Note: the PDK is modified. The flow below ran on IHP SG13G2 with a modified .lib file, in which the cells' delays, pin capacitances and power were randomly rescaled. The results are therefore not those of the original IHP SG13G2. The other PDK files (.lef, .gds, wire RC) are unchanged.

File: config.mk
export PLATFORM = ihp-sg13g2
export DESIGN_NAME = frame_data_writer_flat
export DESIGN_NICKNAME = d
export VERILOG_FILES = /design/src/rtl/frame_data_writer_if.sv /design/src/rtl/frame_data_writer.sv /design/src/flat_wrapper.sv
export SDC_FILE = /design/constraint.sdc
export NUM_CORES = 1
export LEC_CHECK = 0
export ABC_AREA = 1
export CAP_MARGIN = 20
export CELL_PAD_IN_SITES_DETAIL_PLACEMENT = 1
export CELL_PAD_IN_SITES_GLOBAL_PLACEMENT = 2
export CORE_MARGIN = 35
export CORE_UTILIZATION = 40
export DETAILED_ROUTE_END_ITERATION = 16
export DONT_BUFFER_PORTS = 1
export HOLD_SLACK_MARGIN = 0.05
export LIB_FILES = /design/modified/sg13g2_stdcell_typ_1p20V_25C.lib
export PLACE_DENSITY = 0.85
export SYNTH_ARGS = -nofsm -noshare
export SYNTH_HDL_FRONTEND = slang
export SYNTH_SLANG_ARGS = --single-unit
File: constraint.sdc
create_clock -name CLK -period 1.4 [get_ports CLK]
set_clock_uncertainty 0.1 [all_clocks]
set_input_delay 0.21 -clock CLK [delete_from_list [all_inputs] [get_ports CLK]]
set_output_delay 0.21 -clock CLK [all_outputs]
set_load 0.02 [all_outputs]
File: src/rtl/frame_data_writer_if.sv
// ============================================================================
// Module  : frame_data_writer_if
// Brief   : Valid/ready word stream into the frame data writer.
// Revision: 1.0
// ============================================================================
`default_nettype none

interface frame_data_writer_if #(
    parameter int FrameBitsPerRow = 32
);
    logic [FrameBitsPerRow-1:0] s_data;
    logic                       s_valid;
    logic                       s_ready;

    modport master (
        output s_data,
        output s_valid,
        input  s_ready
    );

    modport slave (
        input  s_data,
        input  s_valid,
        output s_ready
    );
endinterface

`default_nettype wire

File: src/rtl/frame_data_writer.sv
// ============================================================================
// Module  : frame_data_writer
// Brief   : Parses a header, broadcasts N frame words row by row, then pulses
//           the column frame strobe for the addressed frame.
// Revision: 1.0
// ============================================================================
`default_nettype none

module frame_data_writer #(
    parameter int FrameBitsPerRow = 32,
    parameter int RowSelectWidth  = 5,
    parameter int NumberOfRows    = 16,
    parameter int MaxFramesPerCol = 20
) (
    input  wire logic                       CLK,
    input  wire logic                       resetn,
    frame_data_writer_if.slave              s_if,
    input  wire logic                       clr_err,
    output      logic [FrameBitsPerRow-1:0] FrameData_O,
    output      logic [RowSelectWidth-1:0]  RowSelect_O,
    output      logic [MaxFramesPerCol-1:0] FrameStrobe_O,
    output      logic                       busy,
    output      logic                       err
);

    localparam logic [7:0] c_SYNC    = 8'hFA;
    localparam logic [8:0] c_MAX_ROW = 9'(NumberOfRows);

    typedef enum logic [1:0] {
        ST_IDLE   = 2'd0,
        ST_DATA   = 2'd1,
        ST_FLUSH  = 2'd2,
        ST_STROBE = 2'd3
    } state_t;

    state_t                      state_q, state_d;
    logic [7:0]                  frame_q, frame_d;
    logic [7:0]                  nrows_q, nrows_d;
    logic [7:0]                  row_q,   row_d;
    logic [7:0]                  cnt_q,   cnt_d;
    logic [FrameBitsPerRow-1:0]  fdata_q, fdata_d;
    logic [RowSelectWidth-1:0]   rsel_q,  rsel_d;
    logic [MaxFramesPerCol-1:0]  fstrb_q, fstrb_d;
    logic                        err_q,   err_d;

    logic       w_ready;
    logic       w_accept;
    logic [7:0] w_sync;
    logic [7:0] w_frame;
    logic [7:0] w_nrows;
    logic [7:0] w_start;
    logic [8:0] w_end_row;
    logic       w_hdr_ok;

    // Ready is gated by resetn so nothing is taken while reset is held.
    assign w_ready  = resetn && ((state_q == ST_IDLE) || (state_q == ST_DATA));
    assign w_accept = s_if.s_valid && w_ready;

    assign w_sync  = s_if.s_data[31:24];
    assign w_frame = s_if.s_data[23:16];
    assign w_nrows = s_if.s_data[15:8];
    assign w_start = s_if.s_data[7:0];

    // Nine bits so a large start row plus row count cannot wrap into range.
    assign w_end_row = {1'b0, w_start} + {1'b0, w_nrows} - 9'd1;

    assign w_hdr_ok = (w_sync == c_SYNC)
                   && (int'(w_frame) < MaxFramesPerCol)
                   && (w_nrows != 8'd0)
                   && (w_start != 8'd0)
                   && (w_end_row <= c_MAX_ROW);

    always_comb begin
        state_d = state_q;
        frame_d = frame_q;
        nrows_d = nrows_q;
        row_d   = row_q;
        cnt_d   = cnt_q;
        fdata_d = fdata_q;
        rsel_d  = '0;
        fstrb_d = '0;
        err_d   = clr_err ? 1'b0 : err_q;

        case (state_q)
            ST_IDLE: begin
                if (w_accept) begin
                    if (w_hdr_ok) begin
                        frame_d = w_frame;
                        nrows_d = w_nrows;
                        row_d   = w_start;
                        cnt_d   = 8'd0;
                        state_d = ST_DATA;
                    end else begin
                        err_d = 1'b1;
                    end
                end
            end
            ST_DATA: begin
                if (w_accept) begin
                    fdata_d = s_if.s_data;
                    rsel_d  = row_q[RowSelectWidth-1:0];
                    row_d   = row_q + 8'd1;
                    cnt_d   = cnt_q + 8'd1;
                    if ((cnt_q + 8'd1) == nrows_q) begin
                        state_d = ST_FLUSH;
                    end
                end
            end
            ST_FLUSH: begin
                // Registered here so the pulse lines up with the STROBE state.
                fstrb_d = {{(MaxFramesPerCol-1){1'b0}}, 1'b1} << frame_q;
                state_d = ST_STROBE;
            end
            ST_STROBE: begin
                state_d = ST_IDLE;
            end
            default: begin
                state_d = ST_IDLE;
            end
        endcase
    end

    always_ff @(posedge CLK or negedge resetn) begin
        if (!resetn) begin
            state_q <= ST_IDLE;
            frame_q <= '0;
            nrows_q <= '0;
            row_q   <= '0;
            cnt_q   <= '0;
            fdata_q <= '0;
            rsel_q  <= '0;
            fstrb_q <= '0;
            err_q   <= 1'b0;
        end else begin
            state_q <= state_d;
            frame_q <= frame_d;
            nrows_q <= nrows_d;
            row_q   <= row_d;
            cnt_q   <= cnt_d;
            fdata_q <= fdata_d;
            rsel_q  <= rsel_d;
            fstrb_q <= fstrb_d;
            err_q   <= err_d;
        end
    end

    assign s_if.s_ready  = w_ready;
    assign FrameData_O   = fdata_q;
    assign RowSelect_O   = rsel_q;
    assign FrameStrobe_O = fstrb_q;
    assign busy          = (state_q != ST_IDLE);
    assign err           = err_q;

endmodule

`default_nettype wire

File: src/flat_wrapper.sv
// flat-port wrapper written by rule: the top's interface ports become plain ports
module frame_data_writer_flat 
#(
    parameter int FrameBitsPerRow = 32,
    parameter int RowSelectWidth  = 5,
    parameter int NumberOfRows    = 16,
    parameter int MaxFramesPerCol = 20
)
  (CLK, resetn, clr_err, FrameData_O, RowSelect_O, FrameStrobe_O, busy, err, s_if_s_data, s_if_s_valid, s_if_s_ready);
  frame_data_writer_if #(.FrameBitsPerRow(FrameBitsPerRow)) s_if_i ();
  input  wire logic CLK;
  input  wire logic resetn;
  input  wire logic clr_err;
  output      logic [FrameBitsPerRow-1:0] FrameData_O;
  output      logic [RowSelectWidth-1:0] RowSelect_O;
  output      logic [MaxFramesPerCol-1:0] FrameStrobe_O;
  output      logic busy;
  output      logic err;
  input wire logic [$bits(s_if_i.s_data)-1:0] s_if_s_data;
  input wire logic [$bits(s_if_i.s_valid)-1:0] s_if_s_valid;
  output wire logic [$bits(s_if_i.s_ready)-1:0] s_if_s_ready;
  assign s_if_i.s_data = s_if_s_data;
  assign s_if_i.s_valid = s_if_s_valid;
  assign s_if_s_ready = s_if_i.s_ready;
  frame_data_writer #(.FrameBitsPerRow(FrameBitsPerRow), .RowSelectWidth(RowSelectWidth), .NumberOfRows(NumberOfRows), .MaxFramesPerCol(MaxFramesPerCol)) u_core (.CLK(CLK), .resetn(resetn), .s_if(s_if_i), .clr_err(clr_err), .FrameData_O(FrameData_O), .RowSelect_O(RowSelect_O), .FrameStrobe_O(FrameStrobe_O), .busy(busy), .err(err));
endmodule
File: ihp-sg13g2_excerpts/config.mk
# Excerpt of ihp-sg13g2/config.mk
# The design's config.mk overrides what is set with ?=.
export DONT_USE_CELLS += \
sg13g2_lgcp_1 \
sg13g2_sighold \
sg13g2_slgcp_1 \
sg13g2_dfrbp_2
export IO_PLACER_V ?= Metal2
export IO_PLACER_H ?= Metal3
export MIN_ROUTING_LAYER    ?= Metal2
export MAX_ROUTING_LAYER    ?= Metal5
File: ihp-sg13g2_excerpts/tech.lef
# Excerpt of ihp-sg13g2/lef/sg13g2_tech.lef
LAYER Metal2
  TYPE ROUTING ;
  DIRECTION VERTICAL ;
  PITCH 0.48 ;
  WIDTH 0.20 ;
END Metal2
LAYER Metal3
  TYPE ROUTING ;
  DIRECTION HORIZONTAL ;
  PITCH 0.42 ;
  WIDTH 0.20 ;
END Metal3
LAYER Metal4
  TYPE ROUTING ;
  DIRECTION VERTICAL ;
  PITCH 0.48 ;
  WIDTH 0.20 ;
END Metal4
LAYER Metal5
  TYPE ROUTING ;
  DIRECTION HORIZONTAL ;
  PITCH 0.42 ;
  WIDTH 0.20 ;
END Metal5
# Excerpt of ihp-sg13g2/lef/sg13g2_stdcell.lef
SITE CoreSite
  CLASS CORE ;
  SIZE 0.48 BY 3.78 ;
END CoreSite
File: ihp-sg13g2_excerpts/setRC.tcl
# Excerpt of ihp-sg13g2/setRC.tcl
# kohm/um and pF/um, for estimates until the routed wires are extracted.
set_layer_rc -layer Metal2 -resistance 2.53519E-03 -capacitance 1.69121E-04
set_layer_rc -layer Metal3 -resistance 1.54329E-03 -capacitance 1.82832E-04
set_layer_rc -layer Metal4 -resistance 6.31424E-04 -capacitance 1.66454E-04
set_layer_rc -layer Metal5 -resistance 6.84051E-04 -capacitance 8.57431E-05
set_wire_rc -signal -resistance 2.07259E-03 -capacitance 1.73072E-04
set_wire_rc -clock -resistance 2.48603E-03 -capacitance 1.44812E-04
File: ihp-sg13g2_excerpts/modified/cells.lib
/* modified .lib: these are not the original PDK's values */
/* An excerpt, not the whole library; the values are the modified ones that the flow read. Cells:
   for some kinds of gate, the type with the most instances after synthesis (run 1). It also covers
   part of the worst setup path after synthesis (run 1). Delay tables are given for some arcs of
   that path, cut to the rows and columns near its slews and loads. Further tables are examples,
   with their first few index points only. Everything else is left out. */
/* /design/modified/sg13g2_stdcell_typ_1p20V_25C.lib (modified) */
library (sg13g2_stdcell_typ_1p20V_25C) {
  delay_model : table_lookup;
  capacitive_load_unit (1,pf);
  leakage_power_unit : "1pW";
  time_unit : "1ns";
  voltage_unit : "1V";
  nom_voltage : 1.2;
  power_lut_template (POWER_7x7ds1) {
    variable_1 : input_transition_time;
    variable_2 : total_output_net_capacitance;
  }
  lu_table_template (TIMING_DELAY_7x7ds1) {
    variable_1 : input_net_transition;
    variable_2 : total_output_net_capacitance;
  }
  power_lut_template (passive_POWER_7x1ds1) {
    variable_1 : input_transition_time;
  }
  cell (sg13g2_a21oi_1) {
    area : 9.072;
    cell_leakage_power : 147.675;
    pin (Y) {
      direction : "output";
      function : "!((A1*A2)+B1)";
      timing () {
        related_pin : "A1";
        timing_sense : negative_unate;
        timing_type : combinational;
        cell_fall (TIMING_DELAY_7x7ds1) {
          index_1 ("0.0186, 0.0966");
          index_2 ("0.001, 0.0234");
          values ( \
            "0.0319846, 0.108764", \
            "0.0555924, 0.142792" \
          );
        }
      }
    }
    pin (A1) {
      direction : "input";
      capacitance : 0.00295364;
      rise_capacitance : 0.0029262;
      fall_capacitance : 0.00298108;
    }
    pin (A2) {
      direction : "input";
      capacitance : 0.0029885;
      rise_capacitance : 0.0030339;
      fall_capacitance : 0.0029431;
    }
    pin (B1) {
      direction : "input";
      capacitance : 0.00282072;
      rise_capacitance : 0.00288982;
      fall_capacitance : 0.00275163;
    }
  }
  cell (sg13g2_buf_1) {
    area : 7.2576;
    cell_leakage_power : 132.38;
    pin (X) {
      direction : "output";
      function : "A";
      timing () {
        related_pin : "A";
        timing_sense : positive_unate;
        timing_type : combinational;
        cell_fall (TIMING_DELAY_7x7ds1) {
          index_1 ("0.0186, 0.0966, 0.174");
          index_2 ("0.001, 0.0234");
          values ( \
            "0.0590221, 0.120838", \
            "0.0957391, 0.159192", \
            "0.118072, 0.18308" \
          );
        }
      }
    }
    pin (A) {
      direction : "input";
      capacitance : 0.00221812;
      rise_capacitance : 0.00224688;
      fall_capacitance : 0.00218937;
    }
  }
  cell (sg13g2_dfrbpq_1) {
    area : 48.9888;
    cell_leakage_power : 735.143;
    pin (Q) {
      direction : "output";
      function : "IQ";
      timing () {
        related_pin : "CLK";
        timing_sense : non_unate;
        timing_type : rising_edge;
        cell_rise (TIMING_DELAY_7x7ds1) {
          index_1 ("0.0186, 0.0966, 0.174");
          index_2 ("0.001, 0.0234");
          values ( \
            "0.140681, 0.1994", \
            "0.174495, 0.233732", \
            "0.197597, 0.256725" \
          );
        }
      }
    }
    pin (CLK) {
      direction : "input";
      capacitance : 0.00276968;
      rise_capacitance : 0.00296935;
      fall_capacitance : 0.00253673;
      internal_power () {
        rise_power (passive_POWER_7x1ds1) {
          index_1 ("0.0186, 0.0966");
          values ( \
            "0.0130352, 0.0125794" \
          );
        }
      }
    }
    pin (D) {
      direction : "input";
      capacitance : 0.00141962;
      rise_capacitance : 0.00140953;
      fall_capacitance : 0.00142972;
    }
    pin (RESET_B) {
      direction : "input";
      capacitance : 0.00508666;
      rise_capacitance : 0.00509659;
      fall_capacitance : 0.00507838;
    }
    ff (IQ,IQN) {
      clear : "RESET_B'";
      clocked_on : "CLK";
      next_state : "D";
    }
  }
  cell (sg13g2_inv_1) {
    area : 5.4432;
    cell_leakage_power : 85.0543;
    pin (Y) {
      direction : "output";
      function : "!(A)";
      timing () {
        related_pin : "A";
        timing_sense : negative_unate;
        timing_type : combinational;
        cell_rise (TIMING_DELAY_7x7ds1) {
          index_1 ("0.0186, 0.0966, 0.174");
          index_2 ("0.001, 0.0234");
          values ( \
            "0.0199478, 0.08235", \
            "0.0386384, 0.123558", \
            "0.0479755, 0.156199" \
          );
        }
      }
    }
    pin (A) {
      direction : "input";
      capacitance : 0.00235131;
      rise_capacitance : 0.00239374;
      fall_capacitance : 0.00230888;
    }
  }
  cell (sg13g2_mux2_1) {
    area : 18.144;
    cell_leakage_power : 389.216;
    pin (X) {
      direction : "output";
      function : "(!S*A0)+(S*A1)";
      timing () {
        related_pin : "A0";
        timing_sense : positive_unate;
        timing_type : combinational;
        cell_rise (TIMING_DELAY_7x7ds1) {
          index_1 ("0.0186, 0.0966, 0.174");
          index_2 ("0.001, 0.0234");
          values ( \
            "0.0839835, 0.159055", \
            "0.121735, 0.19716", \
            "0.147425, 0.2238" \
          );
        }
      }
    }
    pin (A0) {
      direction : "input";
      capacitance : 0.00233566;
      rise_capacitance : 0.00237133;
      fall_capacitance : 0.00229999;
    }
    pin (A1) {
      direction : "input";
      capacitance : 0.00242307;
      rise_capacitance : 0.0024586;
      fall_capacitance : 0.00238755;
    }
    pin (S) {
      direction : "input";
      capacitance : 0.00424226;
      rise_capacitance : 0.00428114;
      fall_capacitance : 0.00420339;
    }
  }
  cell (sg13g2_nand2_1) {
    area : 7.2576;
    cell_leakage_power : 90.9951;
    pin (Y) {
      direction : "output";
      function : "!(A*B)";
      timing () {
        related_pin : "A";
        timing_sense : negative_unate;
        timing_type : combinational;
        cell_fall (TIMING_DELAY_7x7ds1) {
          index_1 ("0.0186, 0.0966, 0.174, 0.3294");
          index_2 ("0.001, 0.0234");
          values ( \
            "0.0247224, 0.101796", \
            "0.0434036, 0.135791", \
            "0.0539336, 0.164982", \
            "0.0683339, 0.210867" \
          );
        }
      }
      internal_power () {
        related_pin : "B";
        rise_power (POWER_7x7ds1) {
          index_1 ("0.0186, 0.0966, 0.174");
          index_2 ("0.001, 0.0234, 0.039");
          values ( \
            "0.00187979, 0.00202197, 0.00199818", \
            "0.00173278, 0.00189078, 0.00189579", \
            "0.00184489, 0.00183136, 0.00186712" \
          );
        }
      }
    }
    pin (A) {
      direction : "input";
      capacitance : 0.00230874;
      rise_capacitance : 0.00234211;
      fall_capacitance : 0.00227538;
    }
    pin (B) {
      direction : "input";
      capacitance : 0.0023825;
      rise_capacitance : 0.00247682;
      fall_capacitance : 0.00228816;
    }
  }
  cell (sg13g2_nor2_1) {
    area : 7.2576;
    cell_leakage_power : 58.8757;
    pin (Y) {
      direction : "output";
      function : "!(A+B)";
    }
    pin (A) {
      direction : "input";
      capacitance : 0.0022197;
      rise_capacitance : 0.00219889;
      fall_capacitance : 0.0022405;
    }
    pin (B) {
      direction : "input";
      capacitance : 0.00213091;
      rise_capacitance : 0.00218472;
      fall_capacitance : 0.0020771;
    }
  }
  cell (sg13g2_nor2b_1) {
    area : 9.072;
    pin (Y) {
      direction : "output";
      function : "!(A+!B_N)";
      timing () {
        related_pin : "B_N";
        timing_sense : positive_unate;
        timing_type : combinational;
        cell_rise (TIMING_DELAY_7x7ds1) {
          index_1 ("0.0186, 0.0966");
          index_2 ("0.001, 0.0234, 0.039");
          values ( \
            "0.0718906, 0.203199, 0.292994", \
            "0.105429, 0.236985, 0.327056" \
          );
        }
      }
    }
    pin (A) {
      direction : "input";
      capacitance : 0.00213414;
      rise_capacitance : 0.00218809;
      fall_capacitance : 0.00208019;
    }
    pin (B_N) {
      direction : "input";
      capacitance : 0.00165413;
      rise_capacitance : 0.00167617;
      fall_capacitance : 0.00163209;
    }
  }
  cell (sg13g2_nor3_1) {
    area : 9.072;
    pin (Y) {
      direction : "output";
      function : "!(A+B+C)";
      timing () {
        related_pin : "A";
        timing_sense : negative_unate;
        timing_type : combinational;
        cell_rise (TIMING_DELAY_7x7ds1) {
          index_1 ("0.0186, 0.0966");
          index_2 ("0.001, 0.0234");
          values ( \
            "0.0767666, 0.275602", \
            "0.10234, 0.302984" \
          );
        }
      }
      timing () {
        related_pin : "C";
        timing_sense : negative_unate;
        timing_type : combinational;
        cell_rise (TIMING_DELAY_7x7ds1) {
          index_1 ("0.0186, 0.0966");
          index_2 ("0.001, 0.0234");
          values ( \
            "0.05497, 0.255903", \
            "0.079928, 0.28532" \
          );
        }
      }
    }
    pin (A) {
      direction : "input";
      capacitance : 0.00219802;
      rise_capacitance : 0.00216819;
      fall_capacitance : 0.00222783;
    }
    pin (B) {
      direction : "input";
      capacitance : 0.00220625;
      rise_capacitance : 0.00219923;
      fall_capacitance : 0.00221327;
    }
    pin (C) {
      direction : "input";
      capacitance : 0.00211609;
      rise_capacitance : 0.00217261;
      fall_capacitance : 0.00205958;
    }
  }
  cell (sg13g2_o21ai_1) {
    area : 9.072;
    cell_leakage_power : 93.7136;
    pin (Y) {
      direction : "output";
      function : "!((A1+A2)*B1)";
      timing () {
        related_pin : "A1";
        timing_sense : negative_unate;
        timing_type : combinational;
        cell_rise (TIMING_DELAY_7x7ds1) {
          index_1 ("0.0186, 0.0966");
          index_2 ("0.001, 0.0234, 0.039");
          values ( \
            "0.0507995, 0.169957, 0.251548", \
            "0.0724647, 0.194584, 0.276391" \
          );
        }
      }
      internal_power () {
        related_pin : "B1";
        rise_power (POWER_7x7ds1) {
          index_1 ("0.0186, 0.0966");
          index_2 ("0.001, 0.0234");
          values ( \
            "0.00141543, 0.00184466", \
            "0.00128725, 0.0016474" \
          );
        }
      }
    }
    pin (A1) {
      direction : "input";
      capacitance : 0.00279839;
      rise_capacitance : 0.00287527;
      fall_capacitance : 0.0027215;
    }
    pin (A2) {
      direction : "input";
      capacitance : 0.0027727;
      rise_capacitance : 0.00292786;
      fall_capacitance : 0.00261754;
    }
    pin (B1) {
      direction : "input";
      capacitance : 0.00266399;
      rise_capacitance : 0.00273868;
      fall_capacitance : 0.0025893;
    }
  }
  cell (sg13g2_xnor2_1) {
    area : 14.5152;
    cell_leakage_power : 241.511;
    pin (Y) {
      direction : "output";
      function : "!(A^B)";
      timing () {
        related_pin : "A";
        timing_sense : non_unate;
        timing_type : combinational;
        cell_rise (TIMING_DELAY_7x7ds1) {
          index_1 ("0.0186, 0.0966, 0.174");
          index_2 ("0.001, 0.0234, 0.039");
          values ( \
            "0.0576599, 0.1976, 0.292928", \
            "0.0868541, 0.231698, 0.327412", \
            "0.10499, 0.261149, 0.35769" \
          );
        }
      }
    }
    pin (A) {
      direction : "input";
      capacitance : 0.00455365;
      rise_capacitance : 0.00458053;
      fall_capacitance : 0.00452677;
    }
    pin (B) {
      direction : "input";
      capacitance : 0.00412153;
      rise_capacitance : 0.00413878;
      fall_capacitance : 0.00410428;
    }
  }
}
Results with the modified .lib:
# After elaboration in Yosys (flattened, before gate mapping)
# Index checks and enable logic that the tools add are counted.
# op_classes
add_sub_neg,4
magnitude_cmp,2
n_eq_ne,9
shift,1
n_mux,20
n_reduce_logical,16
# ops
cell,n
$mux 8,6
$pmux 8 s2,2
$mux 20,1
$shl 1x8->20 const A,1
$add 8x1->8 const B,2
$reduce_bool 8->1,2
$mux 5,2
$add 8x8->9,1
$le 9x5->1 const B,1
$sub 9x1->9 const B,1
$eq 8x8->1,1
$eq 8x8->1 const B,1
$lt 8x5->1 const B,1
$mux 2,4
$pmux 2 s4,1
$reduce_and 4->1,2
$logic_and 1x1->1,6
$ne 2x1->1 const B,3
$eq 2x2->1 const B,2
$mux 1,4
$reduce_bool 2->1,2
$reduce_and 3->1,1
$eq 2x1->1 const B,1
$logic_not 2->1,1
3 further kinds,3
# totals
regBits,92
in_bits,36
out_inout_bits,60
word_cells,61

# Logic depth before layout (Yosys ltp)
# Gate-level depths: netlist (run 1).
# logic_depth
ltp_word,8
ltp_mapped,22
ltp_nobuf,21

# Worst setup path before layout (run 1)
# No wires, ideal clock.
# synth_timing
path_kind,input to register
start,input port resetn
end,register u_core.state_q[0]
setup_time_ns,0.104
arrival_time_ns,1.154
required_ns,1.196
path_slack_ns,0.042
stages,12
n_path_buf,1
cell_sequence,nor2b_1 -> nand2_1 -> inv_1 -> nand2_1 -> buf_1 -> nor3_1 -> nand4_1 -> nor3_1 -> a21oi_1 -> nand2_1 -> nand2_1 -> nand2_1
# synth_between
elab_chain_cells,4
elab_cells_between_ends,5
cone_classes,2 x eq/ne; 3 x reduce/logical
# synth_lines
item,line,text
start: declaration,flat_wrapper.sv:12,input wire logic resetn;
$logic_and 1x1->1 *,frame_data_writer.sv:56,assign w_ready = resetn && ((state_q == ST_IDLE) || (state_q == ST_DATA));
$logic_and 1x1->1 *,frame_data_writer.sv:57,assign w_accept = s_if.s_valid && w_ready;
$ne 2x1->1 (no line),--,
$reduce_and 4->1 (no line) *,--,
end signal: assignment,frame_data_writer.sv:135,state_q <= state_d;
end: declaration,frame_data_writer.sv:36,"state_t state_q, state_d;"
# Mark *: on every way between the ends. The rest lies on a longest branch, timed or not.
# A chain may end at the register's enable or synchronous reset.

# Worst setup path after layout (run 1)
# layout_timing
start,input port s_if_s_valid
end,"register u_core.fdata_q[18], in the netlist u_core.FrameData_O[18]"
# layout_between
elab_chain_cells,2
# layout_lines
item,line,text
start: declaration,flat_wrapper.sv:20,input wire logic [$bits(s_if_i.s_valid)-1:0] s_if_s_valid;
$logic_and 1x1->1,frame_data_writer.sv:57,
$reduce_and 2->1 (no line),--,
end signal: assignment,frame_data_writer.sv:140,fdata_q <= fdata_d;
end: declaration,frame_data_writer.sv:41,"logic [FrameBitsPerRow-1:0] fdata_q, fdata_d;"
# No other way between the ends.

# The excerpt's cells in the synthesized netlist (run 1)
# synth_cell_usage
cell,n,total_area_um2
nand2_1,113,820.1
dfrbpq_1,89,4360.0
inv_1,44,239.5
nor2_1,43,312.1
o21ai_1,40,362.9
xnor2_1,12,174.2
buf_1,12,87.1
mux2_1,9,163.3
a21oi_1,4,36.3
nor2b_1,3,27.2
nor3_1,3,27.2
types not in the excerpt (14),80,854.5
total,452,7464.4

# Slew, load and delay along the worst setup path after synthesis (run 1)
# No wires, ideal clock.
# synth_path_start
path_kind,input to register
input_arrival_ns,0.2100
# synth_arcs
cell,arc,edge_in_out,in_slew_ns,output_load_pF,cell_delay_ns,out_arrival_ns
nor2b_1,B_N->Y,rise->rise,0.0000,0.0223,0.1889,0.3989
nand2_1,A->Y,rise->fall,0.2000,0.0071,0.0881,0.4870
inv_1,A->Y,fall->rise,0.0676,0.0168,0.0858,0.5728
nand2_1,A->Y,rise->fall,0.0797,0.0022,0.0441,0.6169
buf_1,A->X,fall->fall,0.0304,0.0154,0.1044,0.7212
nor3_1,A->Y,fall->rise,0.0633,0.0025,0.1047,0.8259
nand4_1,B->Y,rise->fall,0.0739,0.0021,0.0805,0.9065
nor3_1,C->Y,fall->rise,0.0554,0.0029,0.0842,0.9907
a21oi_1,A1->Y,rise->fall,0.0819,0.0074,0.0756,1.0662
nand2_1,B->Y,fall->rise,0.0583,0.0023,0.0360,1.1023
nand2_1,A->Y,rise->fall,0.0256,0.0023,0.0309,1.1331
nand2_1,A->Y,fall->rise,0.0227,0.0014,0.0205,1.1536
# synth_path_end
arrival_time_ns,1.1536
required_ns,1.1960
path_slack_ns,0.0424

Results with the modified .lib:
==> run_results.csv, run 1 <==
group,metric,value,unit
worst_setup_path,timing.reg2reg.setup_slack,0.10,ns
worst_setup_path,reg2regPathDepth,9,
cells_and_area,post_route_cells_drive_above_1_share,0.1090,
timing,setup_viol_count_final,0,
placed_design,portBuffers,0,
cells_and_area,final_net_count,563,
cells_and_area,final_cell_mix,"110 x nand2_1, 89 x dfrbpq_1, 41 x nor2_1, 41 x inv_1, 40 x o21ai_1",
clock_tree,clock_sinks,89,
logic_synthesis,post_synth_and_or_nand_nor_area_fraction,0.2431,
logic_synthesis,synth.top_cells.by_area,"dfrbpq_1 58%, nand2_1 11%, o21ai_1 4.9%",
timing,fin_hold_ws,-0.1655,ns
grt,grtUsageTotal,0.05220,
floorplanning,top_level_ports,96,
logic_synthesis,post-synth-top-area-fraction,0.5841,
grt,grt_pass1_vias,3467,
worst_setup_path,critical_path.max_fanout,8,
logic_synthesis,mappedNetlistArea,7464,µm²
drt,postRouteWirelength,16500,µm
clock_tree,root_buffer,"buf_4",
logic_synthesis,synth.area.mux_share,0.02188,
timing,finalWorstPathRequiredPeriod,1.327,ns
drt,detail_routed_via_count_per_cell,5.962,
grt,antenna_found_initial,0,
logic_synthesis,yosys.area_share.xor_xnor,0.03889,
drt,drc,0,
clock_tree,insertion_delay,0.38,ns
cells_and_area,layout.filler_cells,1205,
timing,timing_hold_violations_final,89,
worst_setup_path,worst_setup_path_end_kind,"register",
worst_setup_path,worst-setup-path-type,"input port to register",
worst_setup_path,critical_path.startpoint_type,"input port",
logic_synthesis,yosysUniqueCellTypes,25,
timing,finalMaxSlewViolations,0,
clock_tree,tritoncts.num_buffers,17,
worst_setup_path,worst_ep_arrival_time,1.48,ns
cells_and_area,areaGrowthSynthToFinish,16.58,%
worst_setup_path,worstReg2RegEnd,"u_core.FrameData_O[18]",
logic_synthesis,synth_top_area_cell,"dfrbpq_1",
worst_setup_path,worst-endpoint-required,1.56,ns
logic_synthesis,synth-seq-cells,89,
floorplanning,well_tap_count,0,
placed_design,gp_congestion,0.5481,
floorplanning,core_area,18040,µm²
grt,grt_max_degree,91,
clock_tree,tritoncts,"built",
floorplanning,fp.dieW,206.6,µm
hold_path,holdCritPathClass,"input port to async pin",
timing,finalSetupTns,0,ns
timing,relative_slew_slack,0.9083,
worst_setup_path,critical_path.max_stage_delay,0.41,ns
timing,period_share,0.9476,
logic_synthesis,synth.net_count,488,
logic_synthesis,synthesis.instances,452,
floorplanning,initial_utilization,0.4139,
job,timing.max_cap.violations,0,
floorplanning,die_boundary_height,206.6,µm
cells_and_area,mostFrequentLayoutCell,"nand2_1",
worst_setup_path,cp_slowest_cell,"dlygate4sd3_1",
timing,fanout_violations,1,
floorplanning,fp-row-count,35,
placed_design,dp_hpwl,12500,µm
placed_design,placement.setup.worst_slack,-0.08341,ns
logic_synthesis,yosysWarnings,1,
drt,metal4RoutedLength,101,µm
logic_synthesis,synth_comb_area_leader,"simple AND/OR/NAND/NOR gates",
power_and_ir_drop,static-leakage-power,0.5951,µW
cells_and_area,antenna_cells,0,
drt,detail_route.iter0.violations,94,
drt,highest-signal-layer,"Metal4",
drt,wl_metal3,7136,µm
floorplanning,die-area,42690,µm²
clock_tree,cts_max_level,4,
cells_and_area,final_cells,532,
placed_design,place.detailed.instances,470,
drt,dr.pass1.iters,4,
timing,layout_setup_ws,0.07330,ns
outcome,status,"finished with violations",
clock_tree,clk_pin_slew,0.04,ns
drt,drt-wirelength-per-cell,31.02,µm
drt,length_of_routed_wiring_on_metal2,9263,µm
logic_synthesis,synth_sequential_area_ratio,0.5841,
logic_synthesis,syn-mean-instance-area,16.51,µm²
power_and_ir_drop,vdd_ir_drop_max,0.004962,V
timing,worst-slew-pin-transition,0.2299,ns
drt,antenna_violating_nets_post_route,0,
grt,global_route_wire_length_before_repair,25000,µm
timing,maxClockFrequency,753.8,MHz
grt,grt-ovfl-total,0,
clock_tree,clk_path_buf_depth,2,
outcome,failed_checks,"hold timing, fanout limit",
logic_synthesis,synth-compound-area-share,0.05687,
drt,via_count,3172,
worst_setup_path,reg2reg_from,"u_core.state_q[1]",
worst_setup_path,crit_chain,"dlygate4sd3_1, nand2_1, inv_1, nand2_1, buf_1, buf_1, buf_1, nand2_1, o21ai_1",
power_and_ir_drop,cellPowerDensity,655.9,nW/µm²
synth_stat cells:
master / n
buf_1: 12
a21oi_2: 1
nand2_2: 10
nand3_1: 27
nand3b_1: 3
buf_4: 1
nor2_2: 3
nor3_1: 3
a22oi_1: 1
xor2_1: 8
nand4_1: 13
inv_1: 44
dfrbpq_1: 89
nor4_1: 4
inv_2: 4
a21oi_1: 4
buf_8: 1
nand2b_1: 2
nor2b_1: 3
nand2_1: 113
mux2_1: 9
buf_2: 2
nor2_1: 43
o21ai_1: 40
xnor2_1: 12
cells by family after synthesis:
logic type	after synthesis
XOR/XNOR	20
buffers and inverters	64
AO/OA/AOI/OAI	46
flip-flops	89
AND/OR/NAND/NOR	224
multiplexers	9
report_power, final:
group          total, µW  internal, µW  switching (µW)
sequential          4070          4060            7.58
clock               1460           815             644
combinational        181          98.1            83.1
registers in the layout, indices dropped and copies added, names as in the netlist:
name,flops
u_core.nrows_q,8
u_core.FrameData_O,32
u_core.RowSelect_O,5
u_core.FrameStrobe_O,20
u_core.state_q,2
u_core.cnt_q,8
u_core.frame_q,8
u_core.err,1
u_core.row_q,5
layout make-up:
class | instances | area [µm²] | share of cell area
clock buffer | 24 | 455.4 | 0.05234
sequential | 89 | 4360 | 0.5010
timing repair buffer | 72 | 896.3 | 0.1030
multi-input combinational | 299 | 2716 | 0.3121
inverter | 48 | 274.0 | 0.03148
critical path, delay by kind of cell:
family,cells,cell delay (ns)
compound gates,1,0.05
simple gates,3,0.16
buf+inv,5,1.07
metal layers:
| layer | GRT usage | vias up |
|---|---|---|
| Metal1 | - | 1689 |
| Metal2 | 0.1306 | 1464 |
| Metal3 | 0.08308 | 19 |
| Metal4 | 0 | 0 |
| Metal5 | 0 | - |
timing repair:
action                                  in CTS  in global routing
setup buffers                                0                  2
hold buffers                                35                  1
endpoints found under the setup margin       0                 31
endpoints found under the hold margin      137                 90
gates resized for setup                      0                 16
stage by stage:
stage | utilization | hold WS [ns] | power, µW | area, µm²
final | 0.4825 | -0.1655 | 5707 | 8702
after floorplan | - | 0.1168 | 4210 | 7464
after global placement | 0.4219 | 0.1251 | 4235 | 7610
after detailed placement | 0.4219 | 0.1267 | 4241 | 7610
after CTS | 0.4789 | -0.1382 | 5736 | 8637
after global routing | 0.4825 | -0.1389 | 5850 | 8702
how the worst max path moves through the flow:
stage | end | startpoint | depth (start not counted)
after detailed placement | u_core.frame_q[2] | s_if_s_data[2] | 16
after floorplan | u_core.state_q[0] | resetn | 12
after CTS | u_core.frame_q[2] | s_if_s_data[14] | 12
after global routing | u_core.state_q[0] | u_core.cnt_q[1] | 11
after global placement | u_core.frame_q[0] | s_if_s_data[2] | 15
final | u_core.FrameData_O[18] | s_if_s_valid | 9
Power figures use the tool's default switching activity.
==> inputs of run 2 (changes only) <==
--- a/config.mk
+++ b/config.mk
@@ -5,17 +5,16 @@
 export SDC_FILE = /design/constraint.sdc
 export NUM_CORES = 1
 export LEC_CHECK = 0
-export ABC_AREA = 1
 export CAP_MARGIN = 20
 export CELL_PAD_IN_SITES_DETAIL_PLACEMENT = 1
 export CELL_PAD_IN_SITES_GLOBAL_PLACEMENT = 2
 export CORE_MARGIN = 35
-export CORE_UTILIZATION = 40
+export CORE_UTILIZATION = 42
 export DETAILED_ROUTE_END_ITERATION = 16
 export DONT_BUFFER_PORTS = 1
 export HOLD_SLACK_MARGIN = 0.05
 export LIB_FILES = /design/modified/sg13g2_stdcell_typ_1p20V_25C.lib
-export PLACE_DENSITY = 0.85
+export PLACE_DENSITY = 0.86
 export SYNTH_ARGS = -nofsm -noshare
 export SYNTH_HDL_FRONTEND = slang
 export SYNTH_SLANG_ARGS = --single-unit
Results with the modified .lib:
==> run 2 against run 1 <==
Compared with the run above:
- the flow finishes with violations (fanout limit, setup timing)
- clock power increased by 60%
- flip-flop and latch count unchanged
- synthesized area increased by 8.9%
- combinational power increased by 49%
- synthesized cell count decreased by 2.7%
- clock-buffer cell count unchanged
- design area increased by 12%
- critical path depth increased by 2
- die area increased by 2.4%
- sequential power about the same
- non-clock buffer count increased by 19
- highest routed layer unchanged
==> run_results.csv, run 2 <==
group,metric,value,unit
outcome,status,"finished with violations",
outcome,failed_checks,"fanout limit, setup timing",
worst_setup_path,cp-startpoint,"s_if_s_data[11]",
grt,grt_pass1_vias,3709,
grt,grtUsageTotal,0.05803,
cells_and_area,antenna_cells,0,
floorplanning,core_area,18880,µm²
power_and_ir_drop,cellInternalPower,5708,µW
floorplanning,die-area,43730,µm²
drt,dr.pass1.iters,4,
hold_path,hold-path-cell-count,4,
drt,highest-signal-layer,"Metal4",
timing,period_share,1.017,
cells_and_area,post_route_cells_drive_above_1_share,0.1047,
placed_design,post_dp_cell_area,8196,µm²
logic_synthesis,syn-mean-instance-area,18.47,µm²
power_and_ir_drop,pwr-share-comb,0.040,
power_and_ir_drop,total_chip_power,6651,µW
cells_and_area,areaGrowthSynthToFinish,19.60,%
placed_design,portBuffers,0,
clock_tree,tritoncts.num_buffers,17,
drt,detail_routed_via_count_per_cell,6.682,
job,timing.max_cap.violations,0,
floorplanning,top_level_ports,96,
worst_setup_path,reg2reg_from,"u_core.cnt_q[1]",
clock_tree,tritoncts,"built",
drt,wl_metal3,8766,µm
clock_tree,root_buffer,"buf_8",
timing,layout_setup_ws,-0.02419,ns
worst_setup_path,crit_chain,"xnor2_1, a21oi_1, a221oi_1, buf_1, o21ai_1, a21oi_1, or3_1, and4_1, nand3b_1, buf_4, mux2_1",
logic_synthesis,synth_commonest_cells,"89 x dfrbpq_1, 46 x mux2_1, 37 x o21ai_1",
worst_setup_path,critical_path.most_common_cell,"a21oi_1",
placed_design,gp_congestion,0.5433,
logic_synthesis,synth-seq-cells,89,
grt,grt-ovfl-total,0,
cells_and_area,mostFrequentLayoutCell,"dfrbpq_1",
worst_setup_path,worst_setup_path_end_kind,"register",
floorplanning,fp-row-count,36,
floorplanning,die_boundary_height,209.1,µm
clock_tree,clk_path_buf_depth,2,
worst_setup_path,cp_top_family,"compound AO/OA/AOI/OAI gates",
drt,antenna_violating_nets_post_route,0,
worst_setup_path,worst-endpoint-required,1.52,ns
worst_setup_path,critical_path_buf_inv_count,2,
worst_setup_path,timing.reg2reg.setup_slack,0.04,ns
power_and_ir_drop,power.net_switching,942.3,µW
timing,worst-slew-pin-transition,0.2889,ns
logic_synthesis,mappedNetlistArea,8129,µm²
drt,drt-wirelength-per-cell,37.63,µm
clock_tree,clock_sinks,89,
timing,setup_viol_count_final,10,
drt,detail_route.iter0.violations,133,
worst_setup_path,reg2regPathDepth,9,
clock_tree,insertion_delay,0.33,ns
logic_synthesis,synth_sequential_area_ratio,0.5364,
timing,finalWorstPathRequiredPeriod,1.424,ns
worst_setup_path,cp_num_cells,11,
drt,via_count,3448,
drt,length_of_routed_wiring_on_metal2,10380,µm
logic_synthesis,yosysWarnings,1,
timing,timing_hold_violations_final,0,
power_and_ir_drop,cellPowerDensity,684.1,nW/µm²
logic_synthesis,post-synth-top-area-fraction,0.5364,
power_and_ir_drop,p_sw_frac,0.1417,
cells_and_area,largest_register_ffs,32,
grt,antenna_found_initial,0,
drt,metal4RoutedLength,274,µm
logic_synthesis,synth_top_area_cell,"dfrbpq_1",
timing,finalMaxSlewViolations,0,
logic_synthesis,synth.top_cells.by_area,"dfrbpq_1 54%, mux2_1 10%, o21ai_1 4.1%",
cells_and_area,final_net_count,547,
logic_synthesis,synth.net_count,476,
clock_tree,clk_pin_slew,0.03,ns
floorplanning,fp.dieW,209.1,µm
grt,global_route_wire_length_before_repair,28560,µm
clock_tree,cts_max_level,4,
power_and_ir_drop,seqPwrFrac,0.608,
placed_design,dp_hpwl,13960,µm
cells_and_area,final_cells,516,
drt,postRouteWirelength,19420,µm
timing,maxClockFrequency,702.2,MHz
drt,drc,0,
hold_path,holdCritPathClass,"input port to register",
power_and_ir_drop,static-leakage-power,0.6180,µW
worst_setup_path,worstReg2RegEnd,"u_core.state_q[1]",
floorplanning,initial_utilization,0.4306,
hold_path,min_from,"s_if_s_valid",
worst_setup_path,worst_ep_arrival_time,1.55,ns
logic_synthesis,post-synth-top-count-cell,"dfrbpq_1",
hold_path,min_delay_endpoint,"u_core.state_q[0]",
placed_design,place.detailed.instances,453,
logic_synthesis,yosysUniqueCellTypes,32,
power_and_ir_drop,share_clk_of_total_power,0.352,
floorplanning,well_tap_count,0,
logic_synthesis,yosys_most_used_dff,"dfrbpq_1",
power_and_ir_drop,vdd_ir_drop_max,0.01736,V
worst_setup_path,worst-setup-path-type,"input port to register",
logic_synthesis,synthesis.instances,440,
worst_setup_path,critical_path.max_fanout,8,
cells_and_area,finish.instance_area,9722,µm²
timing,grt_setup_unrepaired,"yes",
cells_and_area,final_cell_mix,"89 x dfrbpq_1, 46 x mux2_1, 38 x buf_1, 37 x o21ai_1, 35 x dlygate4sd3_1",
timing,relative_slew_slack,0.8848,
worst_setup_path,critical_path.startpoint_type,"input port",
worst_setup_path,critical_path.max_stage_delay,0.18,ns
grt,grt_max_degree,91,
worst_setup_path,cp_slowest_cell,"a221oi_1",
timing,finalSetupTns,-0.1476,ns
timing,fanout_violations,3,
[run 2: per-layer routing]
layer,global-route usage,up-vias
Metal5,0,-
Metal4,0,0
Metal3,0.09381,50
Metal2,0.1433,1649
Metal1,-,1749
[run 2: kinds of logic (layout without fill, tap and decap cells)]
logic type / Yosys count / after routing / share of synthesized area
mux: 47 / 47 / 0.1051
xor+xnor: 11 / 11 / 0.01964
buf+inv: 59 / 135 / 0.06630
simple gates: 159 / 159 / 0.1810
compound gates: 75 / 75 / 0.09148
flops: 89 / 89 / 0.5364
[run 2: what timing repair did]
action	CTS	global route
resized for setup	0	8
endpoints found under the hold margin	139	42
endpoints found under the setup margin	0	21
setup buffers	0	2
hold buffers	34	3
[run 2: layout make-up]
type | count | area (µm²)
Multi-Input combinational cell | 292 | 3284
Inverter | 20 | 110.7
Timing Repair Buffer | 91 | 1154
Clock buffer | 24 | 812.9
Sequential cell | 89 | 4360
Fill cell | 1177 | 9155
[run 2: power groups by stage]
stage	logic, µW	registers [µW]	clock network [µW]
floorplan	150	4080	0
global placement	159	4080	0
detailed placement	164	4090	0
CTS	226	4040	2370
global route	295	4040	2470
finish	269	4040	2340
[run 2: worst max path at each step]
stage                        endpoint  slack (ns)
floorplan           u_core.nrows_q[4]       -0.43
global placement    u_core.nrows_q[4]       -0.32
detailed placement  u_core.frame_q[3]       -0.34
CTS                              busy       0.006
global route        u_core.frame_q[3]       -0.09
finish              u_core.frame_q[0]       -0.02
[run 2: metrics by stage]
step | util | setup WS [ns] | hold slack (ns)
2_1_floorplan | - | -0.4272 | 0.1222
3_3_place_gp | 0.4342 | -0.3238 | 0.1299
3_5_place_dp | 0.4342 | -0.3426 | 0.1315
4_1_cts | 0.5066 | 0.005890 | -0.05790
5_1_grt | 0.5150 | -0.09171 | 0.09998
6_report | 0.5150 | -0.02419 | 0.1119
[run 2: worst min-delay path, cell delays in order]
cell and delay (ns):
and2_1 0.09, nand3b_1 0.08, buf_1 0.09, a22oi_1 0.05
